`src/rtl/fpu_issue_ctrl.sv`:
```
// Issue sequencer for multi-cycle FPU ops: counts op latency, stalls IF/ID on busy/RAW/WAW
// hazards against the in-flight destination, and pulses writeback when the result is ready.
module fpu_issue_ctrl #(
  parameter int unsigned LAT_ADD  = 2,
  parameter int unsigned LAT_MUL  = 4,
  parameter int unsigned LAT_DIV  = 16,
  parameter int unsigned LAT_MISC = 1
) (
  input  logic       clk,
  input  logic       rst_n,
  input  logic       IssueValid,
  input  logic       IssueFPU,
  input  logic [0:2] FPUOp,
  input  logic [0:4] DestReg,
  input  logic       DestFP,
  input  logic       DestWE,
  input  logic [0:4] Src1Reg,
  input  logic       Src1FP,
  input  logic [0:4] Src2Reg,
  input  logic       Src2FP,
  input  logic       Flush,
  output logic       Stall,
  output logic       FPUStart,
  output logic       FPUBusy,
  output logic       WBValid,
  output logic [0:4] WBReg,
  output logic       WBFP
);

  typedef enum logic [1:0] {IDLE = 2'd0, BUSY = 2'd1, DONE = 2'd2} state_e;

  state_e     state_q, state_d;
  logic [4:0] cnt_q, cnt_d;
  logic [0:4] pend_reg_q, pend_reg_d;
  logic       pend_fp_q, pend_fp_d;
  logic       pend_we_q, pend_we_d;

  logic [4:0] lat;
  logic       pend_live, raw_haz, waw_haz, busy_haz, accept;

  always_comb begin
    lat = 5'(LAT_MISC);
    case (FPUOp)
      3'b000, 3'b001, 3'b010, 3'b011: lat = 5'(LAT_ADD);
      3'b100:                         lat = 5'(LAT_MUL);
      3'b101:                         lat = 5'(LAT_DIV);
      default:                        lat = 5'(LAT_MISC);
    endcase
  end

  // GPR R0 is hardwired zero, so a pending write to it can never create a dependency.
  assign pend_live = (state_q == BUSY) & pend_we_q & ~((pend_reg_q == 5'd0) & ~pend_fp_q);
  assign raw_haz   = pend_live & (((Src1Reg == pend_reg_q) & (Src1FP == pend_fp_q)) |
                                  ((Src2Reg == pend_reg_q) & (Src2FP == pend_fp_q)));
  assign waw_haz   = pend_live & DestWE & (DestReg == pend_reg_q) & (DestFP == pend_fp_q);
  assign busy_haz  = IssueFPU & (state_q == BUSY);
  assign Stall     = IssueValid & ~Flush & (busy_haz | raw_haz | waw_haz);
  assign accept    = IssueValid & IssueFPU & ~Flush & ~Stall & (state_q != BUSY);

  always_ff @(posedge clk or negedge rst_n) begin
    if (!rst_n) begin
      state_q    <= IDLE;
      cnt_q      <= 5'd0;
      pend_reg_q <= 5'd0;
      pend_fp_q  <= 1'b0;
      pend_we_q  <= 1'b0;
    end else begin
      state_q    <= state_d;
      cnt_q      <= cnt_d;
      pend_reg_q <= pend_reg_d;
      pend_fp_q  <= pend_fp_d;
      pend_we_q  <= pend_we_d;
    end
  end

  always_comb begin
    state_d    = state_q;
    cnt_d      = cnt_q;
    pend_reg_d = pend_reg_q;
    pend_fp_d  = pend_fp_q;
    pend_we_d  = pend_we_q;
    case (state_q)
      IDLE, DONE: begin
        if (accept) begin
          state_d    = (lat == 5'd1) ? DONE : BUSY;
          cnt_d      = lat - 5'd1;
          pend_reg_d = DestReg;
          pend_fp_d  = DestFP;
          pend_we_d  = DestWE;
        end else begin
          state_d = IDLE;
        end
      end
      BUSY: begin
        cnt_d = cnt_q - 5'd1;
        if (cnt_q == 5'd1) state_d = DONE;
      end
      default: state_d = IDLE;
    endcase
  end

  always_comb begin
    FPUStart = accept;
    FPUBusy  = (state_q == BUSY) | (state_q == DONE);
    WBValid  = (state_q == DONE) & pend_we_q;
    WBReg    = (state_q == DONE) ? pend_reg_q : 5'd0;
    WBFP     = (state_q == DONE) & pend_fp_q;
  end

endmodule

```
`config.mk`:
```
export PLATFORM = ihp-sg13g2
export DESIGN_NAME = fpu_issue_ctrl
export DESIGN_NICKNAME = d
export VERILOG_FILES = /design/src/rtl/fpu_issue_ctrl.sv
export SDC_FILE = /design/constraint.sdc
export NUM_CORES = 1
export LEC_CHECK = 0
export ABC_AREA = 1
export BUFFER_PORTS_ARGS = -buffer_cell sg13g2_buf_2
export CAP_MARGIN = 30
export CORE_MARGIN = 20
export CORE_UTILIZATION = 40
export CTS_CLUSTER_SIZE = 5
export DETAILED_ROUTE_END_ITERATION = 8
export PLACE_DENSITY = 0.62
export SETUP_SLACK_MARGIN = 0.4
export SYNTH_ARGS = -nofsm -noshare
export SYNTH_HDL_FRONTEND = slang
export SYNTH_SLANG_ARGS = --single-unit
```
`constraint.sdc`:
```
create_clock -name clk -period 1.3 [get_ports clk]
set_input_delay 0.26 -clock clk [delete_from_list [all_inputs] [get_ports clk]]
set_output_delay 0.26 -clock clk [all_outputs]
set_load 0.03 [all_outputs]
```
### Yosys cells after proc, flatten, opt, wreduce, memory -nomap -nowiden

Cells that the tools add are included.

* register bits after elaboration: 14
* latch bits: 0
* RAM bits: 0
* bits in read-only memories: 0
* memories: 0

* add/sub/neg operators: 2
* multiply operators: 0
* divide/modulo/power cells: 0
* $lt $le $gt $ge: 0
* equality and inequality tests: 18
* shifts and indexed selects: 0
* mux-type cells: 8
* bitwise operators: 26
* reduce and logical (&&, ||, !) cells: 8

Operators by type and width (count)
* bitwise AND 1 bit: 18
* equality test 5 bit: 3
* one-hot mux 5 bit (3 select lines): 1
* equality test 5 x 1 -> 1 bit, second input constant: 2
* two-way mux 5 bit: 2
* one-hot mux 5 bit (2 select lines): 1
* subtractor 5 x 1 -> 5 bit, second input constant: 2
* equality test 3 x 2 -> 1 bit, second input constant: 2
* equality test 3 bit, second input constant: 2
* two-way mux 2 bit: 3
* logical NOT 5 bit: 1
* inequality test 2 x 1 -> 1 bit, second input constant: 2
* inverter 1 bit: 4
* bitwise OR 1 bit: 4
* one-hot mux 2 bit (2 select lines): 1
* AND reduction 2 bit: 2
* OR reduction 4 bit: 1
* equality test 1 bit: 3
* equality test 3 x 1 -> 1 bit, second input constant: 1
* logical NOT 3 bit: 1
* equality test 2 x 1 -> 1 bit, second input constant: 1
* equality test 2 bit, second input constant: 1
* logical NOT 2 bit: 1
* inequality test 2 bit, second input constant: 1
* 2 further kinds: 2

### Depth between registers and ports, before layout

Gate-level depths: netlist of run 1.

* word-level depth: 14
* mapped depth: 9

### Worst setup path before layout of run 1

Ideal clock, no wire load.

* path kind: in2out
* start: input Src1Reg[3] in the netlist's numbering
* end: output Stall
* arrival time: 0.813 ns
* slack: 0.227 ns
* cell stages on the path: 8
* buffers on the path: 0
* path through: nor2b_1 -> nor2_1 -> nand2_1 -> nor2_1 -> nand2_1 -> nand3_1 -> nand2_1 -> a21oi_1

* cells in the longest elaborated chain, start to end: 7

Ends and longest elaborated chain
* start: declaration: RTL line 17 `input logic [0:4] Src1Reg,`
* equality test 5 bit: RTL line 53 `assign raw_haz = pend_live & (((Src1Reg == pend_reg_q) & (Src1FP == pend_fp_q)) |`
* bitwise AND 1 bit: RTL line 53
* bitwise OR 1 bit: RTL line 53
* bitwise AND 1 bit: RTL line 53
* bitwise OR 1 bit (2 in a row): RTL line 57 `assign Stall = IssueValid & ~Flush & (busy_haz | raw_haz | waw_haz);`
* bitwise AND 1 bit: RTL line 57
* end: declaration: RTL line 22 `output logic Stall,`

No other way between the ends.

### Worst setup path in the final report of run 1

* start: register pend_reg_q[4] in the netlist's numbering
* end: output Stall

* cells in the longest elaborated chain, start to end: 9
* elaborated cells between the ends (all ways): 17
* classes of those cells: eq/ne (3); bitwise (13); reduce/logical (1)

Ends and longest elaborated chain
* start: declaration: RTL line 34 `logic [0:4] pend_reg_q, pend_reg_d;`
* start signal: assignment: RTL line 70 `pend_reg_q <= pend_reg_d;`
* logical NOT 5 bit: RTL line 52 `assign pend_live = (state_q == BUSY) & pend_we_q & ~((pend_reg_q == 5'd0) & ~pend_fp_q);`
* bitwise AND 1 bit: RTL line 52
* inverter 1 bit: RTL line 52
* bitwise AND 1 bit: RTL line 52
* bitwise AND 1 bit (3 in a row): RTL line 55 `assign waw_haz = pend_live & DestWE & (DestReg == pend_reg_q) & (DestFP == pend_fp_q);`
* bitwise OR 1 bit *: RTL line 57
* bitwise AND 1 bit *: RTL line 57

Every way passes the cells marked *; elsewhere a longest branch is shown, timed or not.

==> results of run 1 <==
[cells by family after synthesis]
kind of cell / count (synthesis) / share of synthesized area (%)
xor gates and xnor gates: 13 / 10.8
buffers and inverters: 24 / 8.94
and+or+nand+nor: 68 / 31.3
AOI/OAI and AO/OA: 18 / 9.67
DFF: 14 / 39.3
[worst max path at each step]
stage,from,end,depth (start not counted)
after floorplan,Src1Reg[3],Stall,8
after global placement,DestReg[1],Stall,10
after detailed placement,DestReg[1],Stall,10
after CTS,pend_reg_q[2],Stall,8
after global routing,pend_reg_q[4],Stall,10
final,pend_reg_q[4],Stall,9
[layer usage]
layer | track usage, % | vias to the layer above | routed length [um]
Metal5 | 0 | - | 0
Metal4 | 0 | 0 | 52
Metal3 | 7.90 | 6 | 1710
Metal2 | 13.5 | 463 | 2590
Metal1 | - | 557 | -
[power breakdown]
| part | internal (mW) | switching [mW] |
|---|---|---|
| combinational | 0.482 | 0.483 |
| clock | 0.0466 | 0.0854 |
| sequential | 0.828 | 0.102 |
| total | 1.36 | 0.671 |
[layout make-up]
cell class	instances	area share, %
multi-input cells	99	38.6
repair buffers	58	28.1
flip-flops and latches	14	26.6
inverters	22	5.59
clock buffers	3	1.04
[timing repair]
item | 4_1_cts | 5_1_grt
gates resized for setup | 15 | 52
pin swaps | 11 | 14
setup buffers | 12 | 6
setup endpoints to repair | 16 | 21
[sequential cells by signal, indices dropped and copies added, names as in the netlist]
register    cells
cnt_q           5
state_q         2
pend_reg_q      5
pend_we_q       1
pend_fp_q       1
[synth_stat cells]
cell | instances | area [um^2]
nand2_1 | 23 | 167
nor2_1 | 23 | 167
inv_1 | 20 | 109
dfrbpq_1 | 14 | 686
xnor2_1 | 11 | 160
nand3_1 | 10 | 90.7
a21oi_1 | 9 | 81.6
o21ai_1 | 7 | 63.5
nor3_1 | 4 | 36.3
nor2b_1 | 3 | 27.2
buf_4 | 2 | 29.0
nor2_2 | 2 | 21.8
nor4_1 | 2 | 21.8
xor2_1 | 2 | 29.0
a21o_1 | 1 | 12.7
a22oi_1 | 1 | 10.8
inv_2 | 1 | 7.26
inv_4 | 1 | 10.9
nand2b_2 | 1 | 14.5
[placed cells by master, fill, tap and decap left out, drive strengths merged, types with 3 or more instances in the layout]
master and instances:
a21oi 9, buf 61, dfrbpq 14, inv 22
nand2 23, nand3 10, nor2 25, nor2b 3
nor3 4, o21ai 7, xnor2 11
[stage by stage]
stage / power [mW] / worst slack, ps / setup TNS [ps]
after floorplan: 1.36 / 297 / 0
after global placement: 1.54 / 117 / 0
after detailed placement: 1.56 / 107 / 0
after CTS: 1.78 / 24.5 / 0
after global routing: 2.15 / -74.0 / -74.0
final: 2.03 / 26.3 / 0
[critical path: cells and delay by family (launching register included)]
kind                   cells  cell delay, ps
AOI/OAI and AO/OA          1              80
buffers and inverters      2             170
DFF                        1             220
and+or+nand+nor            6             380
==> metrics, run 1 <==
crit-path max cell delay around 220 ps; drt drc 0; tap cells 0; core area between 3000 and 4000 um^2; first-pass GRT wire length between 6000 and 7000 um; RSZ-0062 raised after global routing yes; footprint of the multi-input gates 1020 um^2; final setup vio count 0; max-cap violation count 0; LEAKAGE 103 nW; Post-Route WL roughly 4300 um; Clock Sinks 14; critical path type reg -> out; WHS Path Cells 3; ratio of cells with drive above 1 in the final layout 46.9%; mean post-synth cell area ~13 um^2; die width approximately 110 um; vias 1,026; I/O Buffers 36; die area 11,200 um^2; GRT Total Usage under 10%; nets@finish 225; Worst setup SP type flip-flop; DR WL/cell 22.2 um; Tcrit/Tclk final a little over nine tenths; Ant. Diodes 0; Distinct cells, synth 19; DP HPWL 3240 um; CTS tree done; post-placement cell count around 180; WP data required roughly 1000 ps; worst skew pair latency roughly 180 ps; R2R depth 7; P&R area growth vs syn 50.6%; CP endpoint kind output port; # rows 16; post-route cell area roughly 2600 um^2; Initial Util 43.9%; post-layout util 66.1%; Worst Hold Class in -> reg; worst r2r src state_q[0]; max-fanout violation count 0; final RePlAce weighted congestion approximately 0.48; total CTS buffers 3; vias in the first global route a little over 1,000; final setup skew a little under 6 ps; CP Cell Sequence buf_1, nand2_1, nand3_1, nor2_1, nand2_1, nand3_1, nand2_2, a21oi_2, buf_8; largest net degree at the start of global routing 9; final slew viol count 0; critical path peak fanout 4; register area roughly 700 um^2; endpoints failing hold 0; FMAX between 700 and 800 MHz; ANT nets after route 0; CTS H-Tree Depth 1; worst hold endpoint pend_reg_q[2]; mapped cell area 1750 um^2; Ports 37; iteration count of the initial detailed-routing pass 4; Worst EP arrival roughly 1000 ps; min Tclk post-route between 1000 and 1500 ps; syn_nets about 160; Vias/cell approximately 5.2; hold path startpoint DestReg[2]; register area share after synthesis between 30% and 40%; Fill cells 220; Slew HR between 90% and 100%; clk buf depth 2; worst reg2reg endpoint cnt_q[4]; R2R setup slack 360 ps; # hold bufs at CTS 0; initial antenna violation count 0; Cells after Synth about 140; drt first-iter violations approximately 60; Worst IR Drop VDD about 4600 uV; fin cells around 200; die height 106 um; final hold slack 261 ps; Ys Warns 1; slowest CP cell dfrbpq_2; root buf cell buf_2; Slew @ Worst Pin approximately 160 ps; Clock transition at path regs around 70 ps; status complete, no violations; total gr overflow 0; PD cells between 700 and 800 nW/um^2; #FFs+latches synth 14; placed cell areas around 2100 um^2
Power figures use the tool's default switching activity.
==> inputs of run 2 (changes only) <==
--- a/config.mk
+++ b/config.mk
@@ -9,10 +9,10 @@
 export BUFFER_PORTS_ARGS = -buffer_cell sg13g2_buf_2
 export CAP_MARGIN = 30
 export CORE_MARGIN = 20
-export CORE_UTILIZATION = 40
+export CORE_UTILIZATION = 45
 export CTS_CLUSTER_SIZE = 5
 export DETAILED_ROUTE_END_ITERATION = 8
-export PLACE_DENSITY = 0.62
+export PLACE_DENSITY = 0.69
 export SETUP_SLACK_MARGIN = 0.4
 export SYNTH_ARGS = -nofsm -noshare
 export SYNTH_HDL_FRONTEND = slang
==> run 2 against run 1 <==
Effect of this change:
- largest cell class unchanged
- global-route usage is 0.72 points higher
- design area decreased by 3.7%
- critical endpoint unchanged
- sequential power about the same
- die area fell by 7.0%
- wire length increased by 2.3%
==> metrics, run 2 (same netlist as run 1, synthesis figures left out) <==
status complete, no violations; core area about 3500 um^2; Worst setup SP type flip-flop; Slew HR 89.8%; CP endpoint kind output port; worst skew pair latency 180 ps; Worst EP arrival roughly 1000 ps; Ant. Diodes 0; total power 2.06 mW; vias approximately 1,000; iteration count of the initial detailed-routing pass 4; Fill cells slightly below 200; GRT Total Usage 5.88%; FMAX between 700 and 800 MHz; largest net degree at the start of global routing 9; clk buf depth 2; footprint of the multi-input gates a little under 1000 um^2; LEAKAGE just under 80 nW; max-cap violation count 0; RSZ-0062 raised after global routing yes; nets@finish around 230; CTS H-Tree Depth 1; first-pass GRT wire length between 6000 and 7000 um; critical path peak fanout 5; final slew viol count 0; DP HPWL around 3300 um; vias in the first global route 1,057; most common cell after layout, fill and taps aside buf_2; PD cells approximately 810 nW/um^2; root buf cell buf_2; CTS tree done; # hold bufs at CTS 0; Worst IR Drop VDD 8970 uV; min Tclk post-route around 1300 ps; die height between 100 and 150 um; most frequent cells in the layout buf_2, nand2_1, inv_1; tap cells 0; Vias/cell ~5.3; Clock Sinks 14; Initial Util 49.7%; P&R area growth vs syn 45.1%; Clock transition at path regs roughly 80 ps; I/O Buffers 36; total gr overflow 0; initial antenna violation count 0; die width about 100 um; endpoints failing hold 0; WP data required 1040 ps; drt first-iter violations between 60 and 70; fin cells 197; DR WL/cell 22.6 um; post-placement cell count 175; die area between 10,000 and 15,000 um^2; worst r2r src state_q[0]; final setup vio count 0; final setup skew approximately 6 ps; CP startpoint pend_reg_q[2]; drt drc 0; total CTS buffers 3; hold path startpoint DestReg[0]; critical path type reg -> out; ratio of cells with drive above 1 in the final layout a little over two fifths; ANT nets after route 0; Slew @ Worst Pin between 200 and 300 ps; register area 700 um^2; # rows 15; max-fanout violation count 0; final worst setup slack 13.9 ps; Ports 37; Tcrit/Tclk final a little over nine tenths; Post-Route WL roughly 4400 um; dpl ws around 80 ps; Largest regs cnt_q (5), pend_reg_q (5), state_q (2); Worst Hold Class in -> reg; post-layout util a little over 70%; final RePlAce weighted congestion about 0.5
==> run 2: worst paths after layout <==
| path | slack [ps] | end | depth (start not counted) |
|---|---|---|---|
| worst max register to register | 350 | cnt_q[1] | 9 |
| max in group asynchronous | 660 | state_q[0] | 2 |
| worst max-delay path | 10 | Stall | 8 |
| worst min-delay path | 270 | pend_reg_q[0] | 3 |
| worst min register to register | 320 | pend_we_q | 2 |
| min in group asynchronous | 310 | pend_reg_q[2] | 1 |
==> run 2: metrics by stage <==
stage	TNS [ps]	instance area [um^2]	hold slack [ps]
2_1_floorplan	0	1760	268
3_3_place_gp	0	2090	280
3_5_place_dp	0	2090	291
4_1_cts	-8.43	2460	260
5_1_grt	-84.0	2530	256
6_report	0	2530	275
==> run 2: area by class of cell <==
type,count,share of cell area (%)
Multi-Input combinational cell,99,39.3
Timing Repair Buffer,59,26.6
Sequential cell,14,27.7
Inverter,22,5.37
Clock buffer,3,1.07
==> run 2: repair_timing <==
item                       CTS  global route
resized for setup           43            12
setup buffers               15             4
pin swaps                    6             8
setup endpoints to repair   17            19
hold endpoints to repair     0             0
==> run 2: power by group <==
part | total, mW | switching (mW) | internal (mW)
clock network | 0.133 | 0.0867 | 0.0467
logic | 0.994 | 0.499 | 0.496
registers | 0.930 | 0.103 | 0.828
==> run 2: layer usage <==
metal / vias up / routed length, um / GRT usage, % / share of wire [%]
Metal5: - / 0 / 0 / 0
Metal4: 0 / 116 / 0 / 2.6
Metal3: 23 / 1690 / 8.17 / 38
Metal2: 457 / 2630 / 16.5 / 59
Metal1: 560 / - / - / -
==> run 2: worst max-delay path, cell delays in order (launching register included) <==
cell and delay, ps:
dfrbpq_2 250, xnor2_1 110, nand2_1 90, nor2_2 70, nand2_1 50, nand3_1 50, nand2_2 50, a21oi_2 80
buf_8 90
==> inputs of run 3 (changes only) <==
--- a/config.mk
+++ b/config.mk
@@ -12,7 +12,7 @@
 export CORE_UTILIZATION = 45
 export CTS_CLUSTER_SIZE = 5
 export DETAILED_ROUTE_END_ITERATION = 8
-export PLACE_DENSITY = 0.69
+export PLACE_DENSITY = 0.7
 export SETUP_SLACK_MARGIN = 0.4
 export SYNTH_ARGS = -nofsm -noshare
 export SYNTH_HDL_FRONTEND = slang
==> run 3 against run 2 <==
Effect of this change:
- non-clock buffer count grew 1
- combinational power shrank 17%
- wire length shrank 11%
- critical endpoint unchanged
- die area is the same
==> metrics, run 3 (same netlist as run 1, synthesis figures left out) <==
Tcrit/Tclk final 96.9%; Ports 37; LEAKAGE 81.7 nW; worst r2r src state_q[0]; CTS tree done; core area between 3000 and 4000 um^2; drt first-iter violations slightly above 40; CP endpoint kind output port; total gr overflow 0; total CTS buffers 3; max-cap violation count 0; Vias/cell about 5.2; min Tclk post-route between 1000 and 1500 ps; first-pass GRT wire length 6240 um; nets@finish 227; final worst setup slack 40.8 ps; ANT nets after route 0; P&R area growth vs syn 37.1%; final setup skew 9.72 ps; die width slightly above 100 um; Post-Route WL 3950 um; Clock Sinks 14; critical path type reg -> out; FMAX around 800 MHz; vias 1,035; die height roughly 100 um; dpl ws between 90 and 100 ps; WP data required 1040 ps; Largest regs cnt_q (5), pend_reg_q (5), state_q (2); ratio of cells with drive above 1 in the final layout 40.4%; footprint of the multi-input gates about 1000 um^2; Slew @ Worst Pin 218 ps; most frequent cells in the layout buf_2, nand2_1, nor2_1; Fill cells around 190; PD cells 789 nW/um^2; endpoints failing hold 0; Metal2 Wirelength 2180 um; vias in the first global route between 1,000 and 1,500; R2R setup slack approximately 300 ps; R2R depth 8; final setup vio count 0; Worst setup SP type flip-flop; root buf cell buf_2; fin cells approximately 200; Worst setup endpoint Stall; largest net degree at the start of global routing 9; worst reg2reg endpoint cnt_q[4]; # rows 15; Worst EP arrival 1000 ps; most common cell after layout, fill and taps aside buf_2; I/O Buffers 36; initial antenna violation count 0; CP startpoint pend_reg_q[2]; GRT Total Usage roughly 5.2%; Worst Hold Class in -> reg; setup tns final 0 ps; CTS H-Tree Depth 1; Clock transition at path regs 80 ps; Initial Util 49.7%; Worst IR Drop VDD between 10,000 and 15,000 uV; Ant. Diodes 0; RSZ-0062 raised after global routing yes; worst skew pair latency ~180 ps; Slew HR 91.3%; Metal3 WL approximately 1800 um; critical path peak fanout 5; clk buf depth 2; register area between 600 and 700 um^2; drt drc 0; DR WL Metal4 ~18 um; max-fanout violation count 0; status complete, no violations; DP HPWL 3150 um; iteration count of the initial detailed-routing pass 4; final slew viol count 0; tap cells 0; final RePlAce weighted congestion between 0.5 and 0.6; post-placement cell count about 180; DR WL/cell 20.0 um; die area about 10,000 um^2
-- run 3: per-layer routing --
metal | share of wire [%] | GRT usage, % | vias up
Metal4 | 0.46 | 0 | 0
Metal1 | - | - | 565
Metal5 | 0 | 0 | -
Metal2 | 55 | 12.7 | 466
Metal3 | 44 | 8.72 | 4
-- run 3: how the worst min path moves through the flow --
| stage | start | to | depth (start not counted) |
|---|---|---|---|
| after floorplan | pend_we_q | pend_we_q | 2 |
| after global placement | pend_we_q | pend_we_q | 2 |
| after detailed placement | pend_we_q | pend_we_q | 2 |
| after CTS | DestReg[0] | pend_reg_q[0] | 3 |
| after global routing | DestReg[0] | pend_reg_q[0] | 3 |
| final | DestReg[0] | pend_reg_q[0] | 3 |
-- run 3: final cells by class --
cell class,count,area share (%)
multi-input cells,99,40.9
inverters,22,5.53
clock buffers,3,1.14
flip-flops and latches,14,29.2
repair buffers,60,23.2
-- run 3: power by group --
part,switching (mW),internal (mW)
Sequential,0.106,0.826
Clock,0.0819,0.0465
Combinational,0.436,0.390
Total,0.624,1.26
-- run 3: stage by stage --
step	power [mW]	utilization, %	hold WS [ps]	cell area, um^2
after global routing	2.01	68.2	246	2390
final	1.89	68.2	266	2390
after global placement	1.54	59.5	282	2090
after detailed placement	1.55	59.5	283	2090
after floorplan	1.36	-	268	1760
after CTS	1.83	65.6	261	2300
-- run 3: critical path, stage by stage (launching register included) --
cell	delay, ps
dfrbpq_2	250
xnor2_1	100
nand2_1	60
nor2b_1	80
nand2_2	60
nand3_1	50
nand2_2	60
a21oi_2	80
buf_8	90
-- run 3: timing repair --
action                                  CTS  global route
endpoints found under the setup margin   16            17
pin swaps                                10            13
hold buffers                              0             0
setup buffers                            15             5
gates resized for setup                  21            14
